## src/rtl/avalon_move_mailbox.sv

```systemverilog
// Avalon-MM mailbox between HPS software and the move engine:
// argument registers, start/done handshake and a result-move FIFO.
module avalon_move_mailbox #(
  parameter int DATA_WIDTH = 32,
  parameter int ADDR_WIDTH = 15,
  parameter int NUM_ARG    = 8,
  parameter int MOVE_WIDTH = 12,
  parameter int FIFO_DEPTH = 16
) (
  input  logic                          clk,
  input  logic                          reset,
  input  logic [ADDR_WIDTH-1:0]         slave_address,
  input  logic                          slave_read,
  input  logic                          slave_write,
  input  logic [DATA_WIDTH-1:0]         slave_writedata,
  input  logic [DATA_WIDTH/8-1:0]       slave_byteenable,
  output logic [DATA_WIDTH-1:0]         slave_readdata,
  output logic                          eng_start,
  output logic [NUM_ARG*DATA_WIDTH-1:0] eng_args,
  input  logic                          eng_move_valid,
  input  logic [MOVE_WIDTH-1:0]         eng_move_data,
  output logic                          eng_move_ready,
  input  logic                          eng_done
);

  localparam int BW = DATA_WIDTH / 8;
  localparam int PW = $clog2(FIFO_DEPTH);
  localparam int CW = PW + 1;
  localparam int IW = (NUM_ARG > 1) ? $clog2(NUM_ARG) : 1;

  logic                  start;
  logic                  done;
  logic                  stall;
  logic                  underflow;
  logic [PW-1:0]         wr_ptr;
  logic [PW-1:0]         rd_ptr;
  logic [CW-1:0]         count;
  logic [15:0]           runcnt;
  logic [DATA_WIDTH-1:0] args [NUM_ARG];
  logic [MOVE_WIDTH-1:0] mem  [FIFO_DEPTH];

  logic [ADDR_WIDTH-1:0] arg_off;
  logic [IW-1:0]         arg_idx;
  logic sel_ctrl, sel_sts, sel_pop, sel_run, sel_arg;
  logic ctrl_wr, sts_wr, arg_wr;
  logic clear, rise, stop;
  logic empty, full, push, pop, pop_empty;
  logic [DATA_WIDTH-1:0] rd_val;

  assign arg_off  = slave_address - ADDR_WIDTH'(4);
  assign arg_idx  = arg_off[IW-1:0];
  assign sel_ctrl = slave_address == ADDR_WIDTH'(0);
  assign sel_sts  = slave_address == ADDR_WIDTH'(1);
  assign sel_pop  = slave_address == ADDR_WIDTH'(2);
  assign sel_run  = slave_address == ADDR_WIDTH'(3);
  assign sel_arg  = (slave_address >= ADDR_WIDTH'(4)) &&
                    (arg_off < ADDR_WIDTH'(NUM_ARG));

  assign ctrl_wr = slave_write && sel_ctrl && slave_byteenable[0];
  assign sts_wr  = slave_write && sel_sts && slave_byteenable[2];
  assign arg_wr  = slave_write && sel_arg;
  assign clear   = ctrl_wr && slave_writedata[2];
  assign rise    = ctrl_wr && slave_writedata[0] && !start;
  assign stop    = ctrl_wr && !slave_writedata[0];

  assign empty          = count == '0;
  assign full           = count == CW'(FIFO_DEPTH);
  assign eng_move_ready = !full && !clear;
  assign push           = eng_move_valid && eng_move_ready;
  assign pop            = slave_read && sel_pop && !empty;
  assign pop_empty      = slave_read && sel_pop && empty;
  assign eng_start      = start;

  for (genvar g = 0; g < NUM_ARG; g++) begin : g_args
    assign eng_args[g*DATA_WIDTH +: DATA_WIDTH] = args[g];
  end

  always_comb begin
    rd_val = '0;
    unique case (1'b1)
      sel_ctrl: rd_val[1:0] = {done, start};
      sel_sts:  rd_val[19:0] = {underflow, stall, full, empty,
                                16'(count)};
      sel_pop:  if (!empty) rd_val[MOVE_WIDTH-1:0] = mem[rd_ptr];
      sel_run:  rd_val[15:0] = runcnt;
      sel_arg:  rd_val = args[arg_idx];
      default:  rd_val = '0;
    endcase
  end

  always_ff @(posedge clk) begin
    if (push) mem[wr_ptr] <= eng_move_data;
  end

  always_ff @(posedge clk) begin
    if (!reset) begin
      start          <= 1'b0;
      done           <= 1'b0;
      stall          <= 1'b0;
      underflow      <= 1'b0;
      wr_ptr         <= '0;
      rd_ptr         <= '0;
      count          <= '0;
      runcnt         <= '0;
      slave_readdata <= '0;
      for (int i = 0; i < NUM_ARG; i++) args[i] <= '0;
    end else begin
      if (slave_read) slave_readdata <= rd_val;
      if (ctrl_wr) start <= slave_writedata[0];

      if (clear || rise || stop)    done <= 1'b0;
      else if (eng_done && start)   done <= 1'b1;

      // a new event wins over a same-cycle clear or W1C
      stall <= (stall && !clear && !(sts_wr && slave_writedata[18])) ||
               (eng_move_valid && !eng_move_ready);
      underflow <= (underflow && !clear &&
                    !(sts_wr && slave_writedata[19])) || pop_empty;

      if (clear || rise)                   runcnt <= '0;
      else if (push && runcnt != 16'hFFFF) runcnt <= runcnt + 16'd1;

      if (clear) begin
        wr_ptr <= '0;
        rd_ptr <= '0;
        count  <= '0;
      end else begin
        if (push) wr_ptr <= wr_ptr + PW'(1);
        if (pop)  rd_ptr <= rd_ptr + PW'(1);
        unique case ({push, pop})
          2'b10:   count <= count + CW'(1);
          2'b01:   count <= count - CW'(1);
          default: count <= count;
        endcase
      end

      for (int i = 0; i < NUM_ARG; i++)
        for (int b = 0; b < BW; b++)
          if (arg_wr && arg_idx == IW'(i) && slave_byteenable[b])
            args[i][b*8 +: 8] <= slave_writedata[b*8 +: 8];
    end
  end

endmodule

```

## config.mk

```make
export PLATFORM = ihp-sg13g2
export DESIGN_NAME = avalon_move_mailbox
export DESIGN_NICKNAME = d
export VERILOG_FILES = /design/src/rtl/avalon_move_mailbox.sv
export SDC_FILE = /design/constraint.sdc
export NUM_CORES = 1
export LEC_CHECK = 0
export BUFFER_PORTS_ARGS = -buffer_cell sg13g2_buf_2
export CAP_MARGIN = 40
export CORE_ASPECT_RATIO = 1.5
export CORE_UTILIZATION = 35
export CTS_BUF_LIST = sg13g2_buf_8
export DETAILED_ROUTE_END_ITERATION = 8
export PLACE_DENSITY = 0.59
export SETUP_SLACK_MARGIN = 0.3
export SKIP_CTS_REPAIR_TIMING = 1
export SLEW_MARGIN = 10
export SYNTH_ARGS = -nofsm -noshare
export SYNTH_HDL_FRONTEND = slang
export SYNTH_SLANG_ARGS = --single-unit
```

## constraint.sdc

```tcl
create_clock -name clk -period 4.6 [get_ports clk]
set_input_delay 0.92 -clock clk [delete_from_list [all_inputs] [get_ports clk]]
set_output_delay 0.92 -clock clk [all_outputs]
set_load 0.01 [all_outputs]
```

==> impl_metrics.tcl, run 1 <==
set metrics [dict create \
    run_status "complete, but fails checks" \
    violations "max-fanout violations" \
    antenna_cells_inserted 0 \
    floorplan.tapcells 0 \
    startpoint_of_the_most_critical_hold_path "done$_SDFFE_PP0P_" \
    chipWidth_um 335 \
    flow.area_growth_from_synthesis_pct 16.6 \
    p_switching_uw 1550 \
    cells_along_the_critical_path "buf_2 -> or4_1 -> nor4_2 -> a21oi_1 -> buf_2" \
    die_area_um2 162000 \
    category_of_the_critical_setup_timing_path "in2out" \
    timing.hold.worst_endpoint "done$_SDFFE_PP0P_" \
    totalPowerFinal_uw 9770 \
    postRouteAntennaNets 0 \
    power.switching_fraction_pct 15.8 \
    port_buffers 358 \
    synth_commonest_cells "dfrbpq_1, mux2_1, and2_1" \
    totalWireLength_um 110000 \
    critical_path_slowest_stage_cell "a21oi_1" \
    design.final.nets 3066 \
    grt_first_pass_wirelength_um 160000 \
    fin_crit_sh_pct 67.6 \
    sequential_area_um2 25300 \
    first_global_vias 19100 \
    critPathMostFrequentCell "buf_2" \
    post_synth.cell_area_avg_um2 22.2 \
    timing.setup.tns_ns 0 \
    detailedPlacementHpwl_um 88600 \
    slew_headroom_pct 63.7 \
    dominantRegCellSynth "dfrbpq_1" \
    vias 17800 \
    synth_top_area_share_pct 53.7 \
    crit_arrival_ns 2.19 \
    combPwrFrac_pct 5.8 \
    required_ns 3.68 \
    actual_transition_at_the_worst_max_transition_pin_ns 0.910 \
    globalplace.congestion 0.608 \
    viasPerCell 5.90 \
    root_buffer "buf_8" \
    rsz0062_at_grt "false" \
    mappedNetlistArea_um2 47100 \
    drv_fanout 1 \
    share_of_layout_cells_above_drive_strength_1_pct 16.0 \
    yosys.cell_types.count 38 \
    clock_sink_count 517 \
    final.fill_count 7924 \
    remaining_global_route_overflow 0 \
    initial_antenna_violation_count 1 \
    path_type_of_the_worst_min_delay_path "reg2reg" \
    crit_path_start_kind "input port" \
    cts.clk_slew.worst_paths_ns 0.03 \
    drcViolationCount 0 \
    multi_input_comb_area_um2 18900 \
    seq_power_share_pct 65.9 \
    period_needed_ns 3.11 \
    p_clk_share_pct 28.3 \
    max_stage_delay_ns 0.39 \
    cts_buffers 82 \
    cellLeakagePower_uw 5.20 \
    firstDrtPassIters 4 \
    timing_hold_violations_final 0 \
    yosys_register_bits 517 \
    io_pins 359 \
    die_y_um 485 \
    routed_length_per_placed_instance_um 36.7 \
    reg2reg_path_depth 7 \
    max_cap_viol_count 0 \
    cts_htree_levels 4 \
    drv_slew 0 \
    synth_most_common_cell "dfrbpq_1" \
    initial_utilization_pct 35.3 \
    synthCells 2126 \
    end_kind "primary output" \
    fmax_ghz 0.322 \
    ff2ff_setup_slack_ns 2.44 \
    cts_tree "done" \
    core.rowCount 118 \
    internal-power_uw 8220 \
    power.density_nw_per_um2 178 \
    grt_start_max_net_pins 17 \
    cts_max_path_buffers 3 \
    drt_iter0_markers 907 \
    sequential_element_share_of_the_synthesized_area_pct 53.7 \
    peak_supply_drop_mv 1.67 \
    report.final.setup_viol 0 \
    r2r-end "slave_readdata[0]$_SDFFE_PN0P_" \
    main_area_contributors_after_synthesis "dfrbpq_1, mux2_1, mux4_1, and2_1, nand2_1" \
    whs_path_depth 2 \
    core_area_um2 133000 \
    groute.usage.overall_pct 8.77 \
    total_of_warnings_raised_by_yosys 1 \
    worstSkewPairLatency_ns 0.38 \
    maximum_clock_skew_at_final_layout_ns 0.0150 \
    fin_util_pct 41.2 \
    netlist.top_cell.by_area "dfrbpq_1" \
    path_max_fanout 8 \
]
## state kept, by name, summed over array words and instances (netlist names), 4 cells and up, named ones only
| signal | flops |
|---|---|
| rd_ptr | 4 |
| runcnt | 16 |
| args | 256 |
| wr_ptr | 4 |
| count | 5 |
| mem | 192 |
| slave_readdata | 32 |
## placed cells by master, fill, tap and decap left out, drive strengths merged, types with 88 or more instances in the layout
| cell | n |
|---|---|
| mux2 | 394 |
| mux4 | 112 |
| tiehi | 517 |
| o21ai | 120 |
| and2 | 173 |
| dfrbpq | 517 |
| nand2 | 158 |
| nand3 | 88 |
| buf | 642 |
## layer usage
| metal | global-route usage [%] | wire (µm) |
|---|---|---|
| Metal2 | 21.7 | 60000 |
| Metal3 | 14.0 | 49300 |
| Metal4 | 0.0310 | 1180 |
| Metal5 | 0 | 0 |
## cell families after synthesis
family	count (synthesis)	share of synthesized area [%]
AO/OA/AOI/OAI	222	4.57
XOR/XNOR	26	0.801
buffers and inverters	290	6.23
flip-flops	517	53.7
multiplexers	506	24.2
other	1	0.0154
AND/OR/NAND/NOR	564	10.4
## area by class of cell
class / count / area share, %
sequential: 517 / 46.1
multi-input combinational: 1318 / 34.3
timing repair buffer: 544 / 8.37
tie: 517 / 6.83
clock buffer: 98 / 4.21
inverter: 17 / 0.168
## power groups by stage
stage                     sequential, µW  clock [µW]  combinational [µW]
after floorplan                     6470           0                 450
after global placement              6500           0                 549
after detailed placement            6510           0                 555
after CTS                           6440        2790                 559
after global routing                6450        2970                 617
final                               6440        2770                 563
## worst max-delay path by stage
stage                startpoint        endpoint
2_1_floorplan  slave_address[9]  eng_move_ready
3_3_place_gp   slave_address[9]  eng_move_ready
3_5_place_dp   slave_address[9]  eng_move_ready
4_1_cts        slave_address[9]  eng_move_ready
5_1_grt        slave_address[9]  eng_move_ready
6_report       slave_address[9]  eng_move_ready
## worst max-delay path, delay by kind of cell
family / cells / cell delay, ns
and+or+nand+nor: 2 / 0.63
AOI/OAI and AO/OA: 1 / 0.39
buffers and inverters: 2 / 0.24
## stage by stage
| stage | area (µm²) | std cells | hold WS [ns] | worst slack [ns] |
|---|---|---|---|---|
| final | 55000 | 3011 | 0.301 | 1.49 |
| after global routing | 55000 | 3011 | 0.314 | 1.35 |
| after CTS | 55000 | 3011 | 0.298 | 1.47 |
| after detailed placement | 52600 | 2913 | 0.289 | 1.47 |
| after global placement | 52600 | 2913 | 0.284 | 1.49 |
| after floorplan | 50900 | 2642 | 0.270 | 2.10 |
(Power assumes the default switching activity.)
==> run 2, diff against run 1 <==
- clock period: 4.6 -> 2.9 ns (I/O delays scaled with it)
==> run 2 against run 1 <==
  * The run still ends with max-fanout violations unresolved
  * Final area up 0.51%
  * Sequential share of layout area decreased by 0.24 points
  * Critical path depth stayed put
  * Clock skew fell by 0.0026 ns
  * Register-to-register slack worse by 1.5 ns
  * Global-route usage is 0.14 points higher
  * Largest cell class unchanged
  * Highest routed layer is now Metal5
==> impl_metrics.tcl, run 2 (same netlist as run 1, synthesis figures left out) <==
set metrics [dict create \
    drv_slew 0 \
    grt_first_pass_wirelength_um 162000 \
    crit_arrival_ns 1.78 \
    vias 18000 \
    routed_length_per_placed_instance_um 37.2 \
    cellLeakagePower_uw 5.18 \
    first_global_vias 19300 \
    floorplan.tapcells 0 \
    totalPowerFinal_uw 15500 \
    cells_along_the_critical_path "buf_2 -> or4_1 -> nor4_2 -> a21oi_1 -> buf_2" \
    power.switching_fraction_pct 15.9 \
    cts_max_path_buffers 3 \
    final_instance_area_um2 55200 \
    clock_sink_count 517 \
    seq_power_share_pct 66.0 \
    cts.clk_slew.worst_paths_ns 0.03 \
    cts_buffers 82 \
    remaining_global_route_overflow 0 \
    initial_utilization_pct 35.3 \
    kind_of_cell_adding_the_most_delay_to_the_critical_path "simple AND/OR/NAND/NOR gates" \
    critPathMostFrequentCell "buf_2" \
    timing_hold_violations_final 0 \
    internal-power_uw 13000 \
    path_type_of_the_worst_min_delay_path "reg2reg" \
    design.final.nets 3088 \
    r2r-end "mem[3][4]$_DFFE_PP_" \
    largest_registers "args (256), mem (192), slave_readdata (32)" \
    layout.cells.most_common_list "dfrbpq_1, tiehi, mux2_1, buf_2, buf_1" \
    required_ns 2.32 \
    flow.area_growth_from_synthesis_pct 17.2 \
    grt_start_max_net_pins 17 \
    combPwrFrac_pct 5.8 \
    cts_tree "done" \
    firstDrtPassIters 5 \
    regMostFlops "args" \
    timing.hold.worst_endpoint "args[7][22]$_DFFE_PP_" \
    die_area_um2 162000 \
    p_switching_uw 2470 \
    share_of_layout_cells_above_drive_strength_1_pct 16.6 \
    peak_supply_drop_mv 4.24 \
    ff2ff_setup_slack_ns 0.93 \
    violations "max-fanout violations" \
    core.rowCount 118 \
    whs_path_depth 2 \
    io_pins 359 \
    end_kind "primary output" \
    startpoint_of_the_most_critical_hold_path "args[7][22]$_DFFE_PP_" \
    launching_point_of_the_worst_reg2reg_path "count[2]$_SDFFE_PP0P_" \
    power.density_nw_per_um2 280 \
    rsz0062_at_grt "false" \
    highest_layer "Metal5" \
    root_buffer "buf_8" \
    initial_antenna_violation_count 1 \
    route.layer.metal2.wl_um 60800 \
    placement.cell_area_um2 52900 \
    run_status "complete, but fails checks" \
    timing.setup.tns_ns 0 \
    groute.usage.overall_pct 8.91 \
    port_buffers 358 \
    cts_htree_levels 4 \
    drcViolationCount 0 \
    globalplace.congestion 0.606 \
    crit_path_start_kind "input port" \
    postRouteAntennaNets 0 \
    max_cap_viol_count 0 \
    antenna_cells_inserted 0 \
    maximum_clock_skew_at_final_layout_ns 0.0124 \
    viasPerCell 5.94 \
    max_stage_delay_ns 0.35 \
    metal3_length_um 50000 \
    drv_fanout 1 \
    actual_transition_at_the_worst_max_transition_pin_ns 0.670 \
    reg2reg_path_depth 7 \
    sequential_area_um2 25300 \
    core_area_um2 133000 \
    multi_input_comb_area_um2 18900 \
    chipWidth_um 335 \
    slew_headroom_pct 73.3 \
    path_max_fanout 8 \
    period_needed_ns 2.36 \
    detailroute.wirelength.metal4_um 1940 \
    category_of_the_critical_setup_timing_path "in2out" \
    critical_path_slowest_stage_cell "a21oi_1" \
    fin_util_pct 41.4 \
    largest_reg_flops 256 \
    detailedPlacementHpwl_um 90300 \
    critical_path.n_buffers_inverters 2 \
    fmax_ghz 0.423 \
    final.fill_count 7950 \
    worstSkewPairLatency_ns 0.36 \
    report.final.setup_viol 0 \
    p_clk_share_pct 28.2 \
    die_y_um 485 \
    fin_crit_sh_pct 81.5 \
    totalWireLength_um 113000 \
    drt_iter0_markers 899 \
]
==> run 2: cell types whose count changed in the layout (fill, tap and decap cells not counted) <==
cell,delta
buf_8,+3
buf_2,+10
buf_4,+7
inv_2,+1
inv_1,+1
buf_1,+1
==> run 2: routing by layer <==
metal / track usage (%) / vias to the layer above
Metal2: 22.0 / 8485
Metal1: - / 9243
Metal5: 0.0296 / -
Metal3: 14.2 / 289
Metal4: 0.132 / 2
==> run 2: final cells by class <==
type,instances,area share [%]
clock buffer,97,4.14
multi-input combinational,1318,34.2
inverter,17,0.168
tie,517,6.79
timing repair buffer,566,8.86
sequential,517,45.8
clock inverter,2,0.0230
==> run 2: power groups by stage <==
stage               Sequential (µW)  Combinational, µW  Clock, µW
floorplan                     10300                713          0
finish                        10200                898       4370
CTS                           10200                892       4410
global route                  10200                983       4670
detailed placement            10300                887          0
global placement              10300                874          0
==> run 2: worst register-to-register path: stages, from the launching register on <==
cell and delay, ns:
dfrbpq_1 0.28, nor4_2 0.10, and2_1 0.14, a21oi_1 0.30, nand4_1 0.28, nand2b_1 0.42
buf_8 0.19, mux2_1 0.14
==> run 2: worst max path at each step <==
stage                      from                             end  slack, ns  depth (start not counted)
4_1_cts        slave_address[9]                  eng_move_ready       0.54                          5
3_3_place_gp   slave_address[0]  slave_readdata[5]$_SDFFE_PN0P_       0.38                          9
6_report       slave_address[9]                  eng_move_ready       0.54                          5
2_1_floorplan  slave_address[9]            mem[4][10]$_DFFE_PP_       1.01                         11
5_1_grt        slave_address[9]                  eng_move_ready       0.47                          5
3_5_place_dp   slave_address[0]  slave_readdata[5]$_SDFFE_PN0P_       0.31                          9
==> run 2: per-stage QoR <==
stage,setup slack (ns),hold slack (ns),std cells
finish,0.537,0.306,3034
global route,0.473,0.323,3034
CTS,0.543,0.307,3034
detailed placement,0.309,0.296,2935
global placement,0.379,0.284,2935
floorplan,1.01,0.270,2642
==> run 3, diff against run 2 <==
- ABC_AREA: unset -> 1
- clock period: 2.9 -> 2.2 ns (I/O delays scaled with it)
==> run 3 against run 2 <==
  * Highest routed layer unchanged
  * Critical path depth up 6
  * Register-to-register slack got worse by 0.53 ns
  * Total power rose by 33%
  * Sequential cell count is the same
  * Non-clock buffer count is 148 higher
  * The run still ends with max-fanout violations unresolved
  * Sequential share of layout area up 0.12 points
  * Final cell count is 27% higher
  * Clock skew rose by 0.0088 ns
  * Synthesized area fell by 6.6%
==> impl_metrics.tcl, run 3 <==
set metrics [dict create \
    maximum_clock_skew_at_final_layout_ns 0.0212 \
    cts_max_path_buffers 3 \
    drv_fanout 1 \
    regMostFlops "args" \
    final.fill_count 7675 \
    peak_supply_drop_mv 12.4 \
    timing.setup.tns_ns 0 \
    antenna_cells_inserted 0 \
    post-place-ws_ns 0.0634 \
    drv_slew 0 \
    io_pins 359 \
    groute.usage.overall_pct 10.6 \
    core_area_um2 125000 \
    postRouteAntennaNets 0 \
    timing.final.ws_setup_ns 0.335 \
    first_global_vias 22200 \
    violations "max-fanout violations" \
    design.final.nets 3898 \
    power.density_nw_per_um2 373 \
    core.rowCount 114 \
    end_kind "primary output" \
    yosys_register_bits 517 \
    path_type_of_the_worst_min_delay_path "in2reg" \
    sequential_element_share_of_the_synthesized_area_pct 57.5 \
    initial_utilization_pct 35.4 \
    grt_start_max_net_pins 17 \
    chipWidth_um 325 \
    detailedPlacementHpwl_um 103000 \
    synth_commonest_cells "nand2_1, o21ai_1, dfrbpq_1" \
    netlist.top_cell.by_area "dfrbpq_1" \
    max_cap_viol_count 0 \
    floorplan.tapcells 0 \
    yosys.cell_types.count 30 \
    route.layer.metal2.wl_um 66800 \
    cts.clk_slew.worst_paths_ns 0.03 \
    post_synth.cell_area_avg_um2 16.0 \
    synth_top_area_share_pct 57.5 \
    synth-simple-area-share_pct 16.6 \
    cellLeakagePower_uw 4.57 \
    commonest_non_fill_non_tap_cell_in_the_layout "nand2_1" \
    crit_path_start_kind "input port" \
    initial_antenna_violation_count 0 \
    routed_length_per_placed_instance_um 33.3 \
    globalplace.congestion 0.666 \
    metal3_length_um 55200 \
    largest_registers "args (256), mem (192), slave_readdata (32)" \
    viasPerCell 5.86 \
    synthMuxAreaShare_pct 0 \
    die_y_um 469 \
    drcViolationCount 0 \
    run_status "complete, but fails checks" \
    root_buffer "buf_8" \
    timing_hold_violations_final 0 \
    actual_transition_at_the_worst_max_transition_pin_ns 0.565 \
    path_max_fanout 4 \
    cts_tree "done" \
    holdWs_ns 0.265 \
    synthCells 2760 \
    largest_reg_flops 256 \
    fmax_ghz 0.536 \
    required_ns 1.76 \
    crit_arrival_ns 1.43 \
    die_area_um2 152000 \
    totalWireLength_um 128000 \
    main_area_contributors_after_synthesis "dfrbpq_1, o21ai_1, nand2_1, a21oi_1, buf_1" \
    slew_headroom_pct 77.5 \
    port_buffers 358 \
    worstSkewPairLatency_ns 0.38 \
    detailroute.wirelength.metal4_um 5620 \
    cts_buffers 82 \
    grt_first_pass_wirelength_um 181000 \
    vias 22500 \
    share_of_layout_cells_above_drive_strength_1_pct 16.5 \
    drt_iter0_markers 1370 \
    clock_sink_count 517 \
    yosys.area_share.xor_xnor_pct 0.330 \
    mappedNetlistArea_um2 44000 \
    largest_family_of_logic_cells_by_synthesized_area "compound AO/OA/AOI/OAI gates" \
    layout.cells.most_common_list "nand2_1, o21ai_1, tiehi, dfrbpq_1, buf_2" \
    rsz0062_at_grt "true" \
    firstDrtPassIters 5 \
    synth_most_common_cell "nand2_1" \
    remaining_global_route_overflow 0 \
    category_of_the_critical_setup_timing_path "in2out" \
    synth-compound-area-share_pct 19.1 \
    dominantRegCellSynth "dfrbpq_1" \
    report.final.setup_viol 0 \
    total_of_warnings_raised_by_yosys 1 \
    fin_crit_sh_pct 84.8 \
    period_needed_ns 1.87 \
    cts_htree_levels 4 \
    flow.area_growth_from_synthesis_pct 25.2 \
]
[run 3: layer usage]
metal	GRT usage [%]	share of wire [%]	up-vias
Metal4	0.390	4.4	16
Metal1	-	-	11400
Metal5	0	0.11	-
Metal3	16.4	43	687
Metal2	26.7	52	10500
[run 3: area by class of cell]
cell class	instances	area [µm²]	share of cell area (%)
flip-flops and latches	517	25300	46.0
inverters	163	900	1.63
multi-input cells	1834	15900	28.9
repair buffers	714	6910	12.5
tie cells	517	3750	6.81
clock buffers	98	2310	4.19
[run 3: worst max-delay path, cell delays in order]
cell	delay [ns]
buf_2	0.06
nor2_1	0.08
nand2_2	0.13
nor2_2	0.09
nand2_2	0.09
nor2b_2	0.06
nand3_1	0.10
buf_1	0.10
nand2_1	0.07
inv_1	0.10
buf_2	0.11
[run 3: stage by stage]
stage,cell area [µm²],cells,total power (µW),util [%]
5_1_grt,55100,3843,21100,44.3
3_3_place_gp,52700,3740,14800,42.3
2_1_floorplan,47800,3276,14300,-
3_5_place_dp,52700,3740,14800,42.3
6_report,55100,3843,20500,44.3
4_1_cts,55000,3838,20600,44.2
[run 3: kinds of logic (layout without fill, tap and decap cells)]
group,count (synthesis),count (layout)
buffers and inverters,408,975
flip-flops,517,517
AO/OA/AOI/OAI,886,886
other,1,517
XOR/XNOR,10,10
AND/OR/NAND/NOR,938,938
[run 3: power breakdown]
part | total, µW | switching [µW] | internal (µW)
Sequential | 13500 | 192 | 13300
Combinational | 1260 | 826 | 433
Clock | 5810 | 2540 | 3270
[run 3: path summary, 6_finish.rpt]
check,start,cells past startpoint,slack [ns],end
worst max register to register,flop,10,0.40,slave_readdata[11]$_SDFFE_PN0P_
worst min-delay path,eng_move_data[10],3,0.26,mem[8][10]$_DFFE_PP_
worst max-delay path,slave_address[4],11,0.33,eng_move_ready
worst min register to register,mem[12][9]$_DFFE_PP_,2,0.29,mem[12][9]$_DFFE_PP_
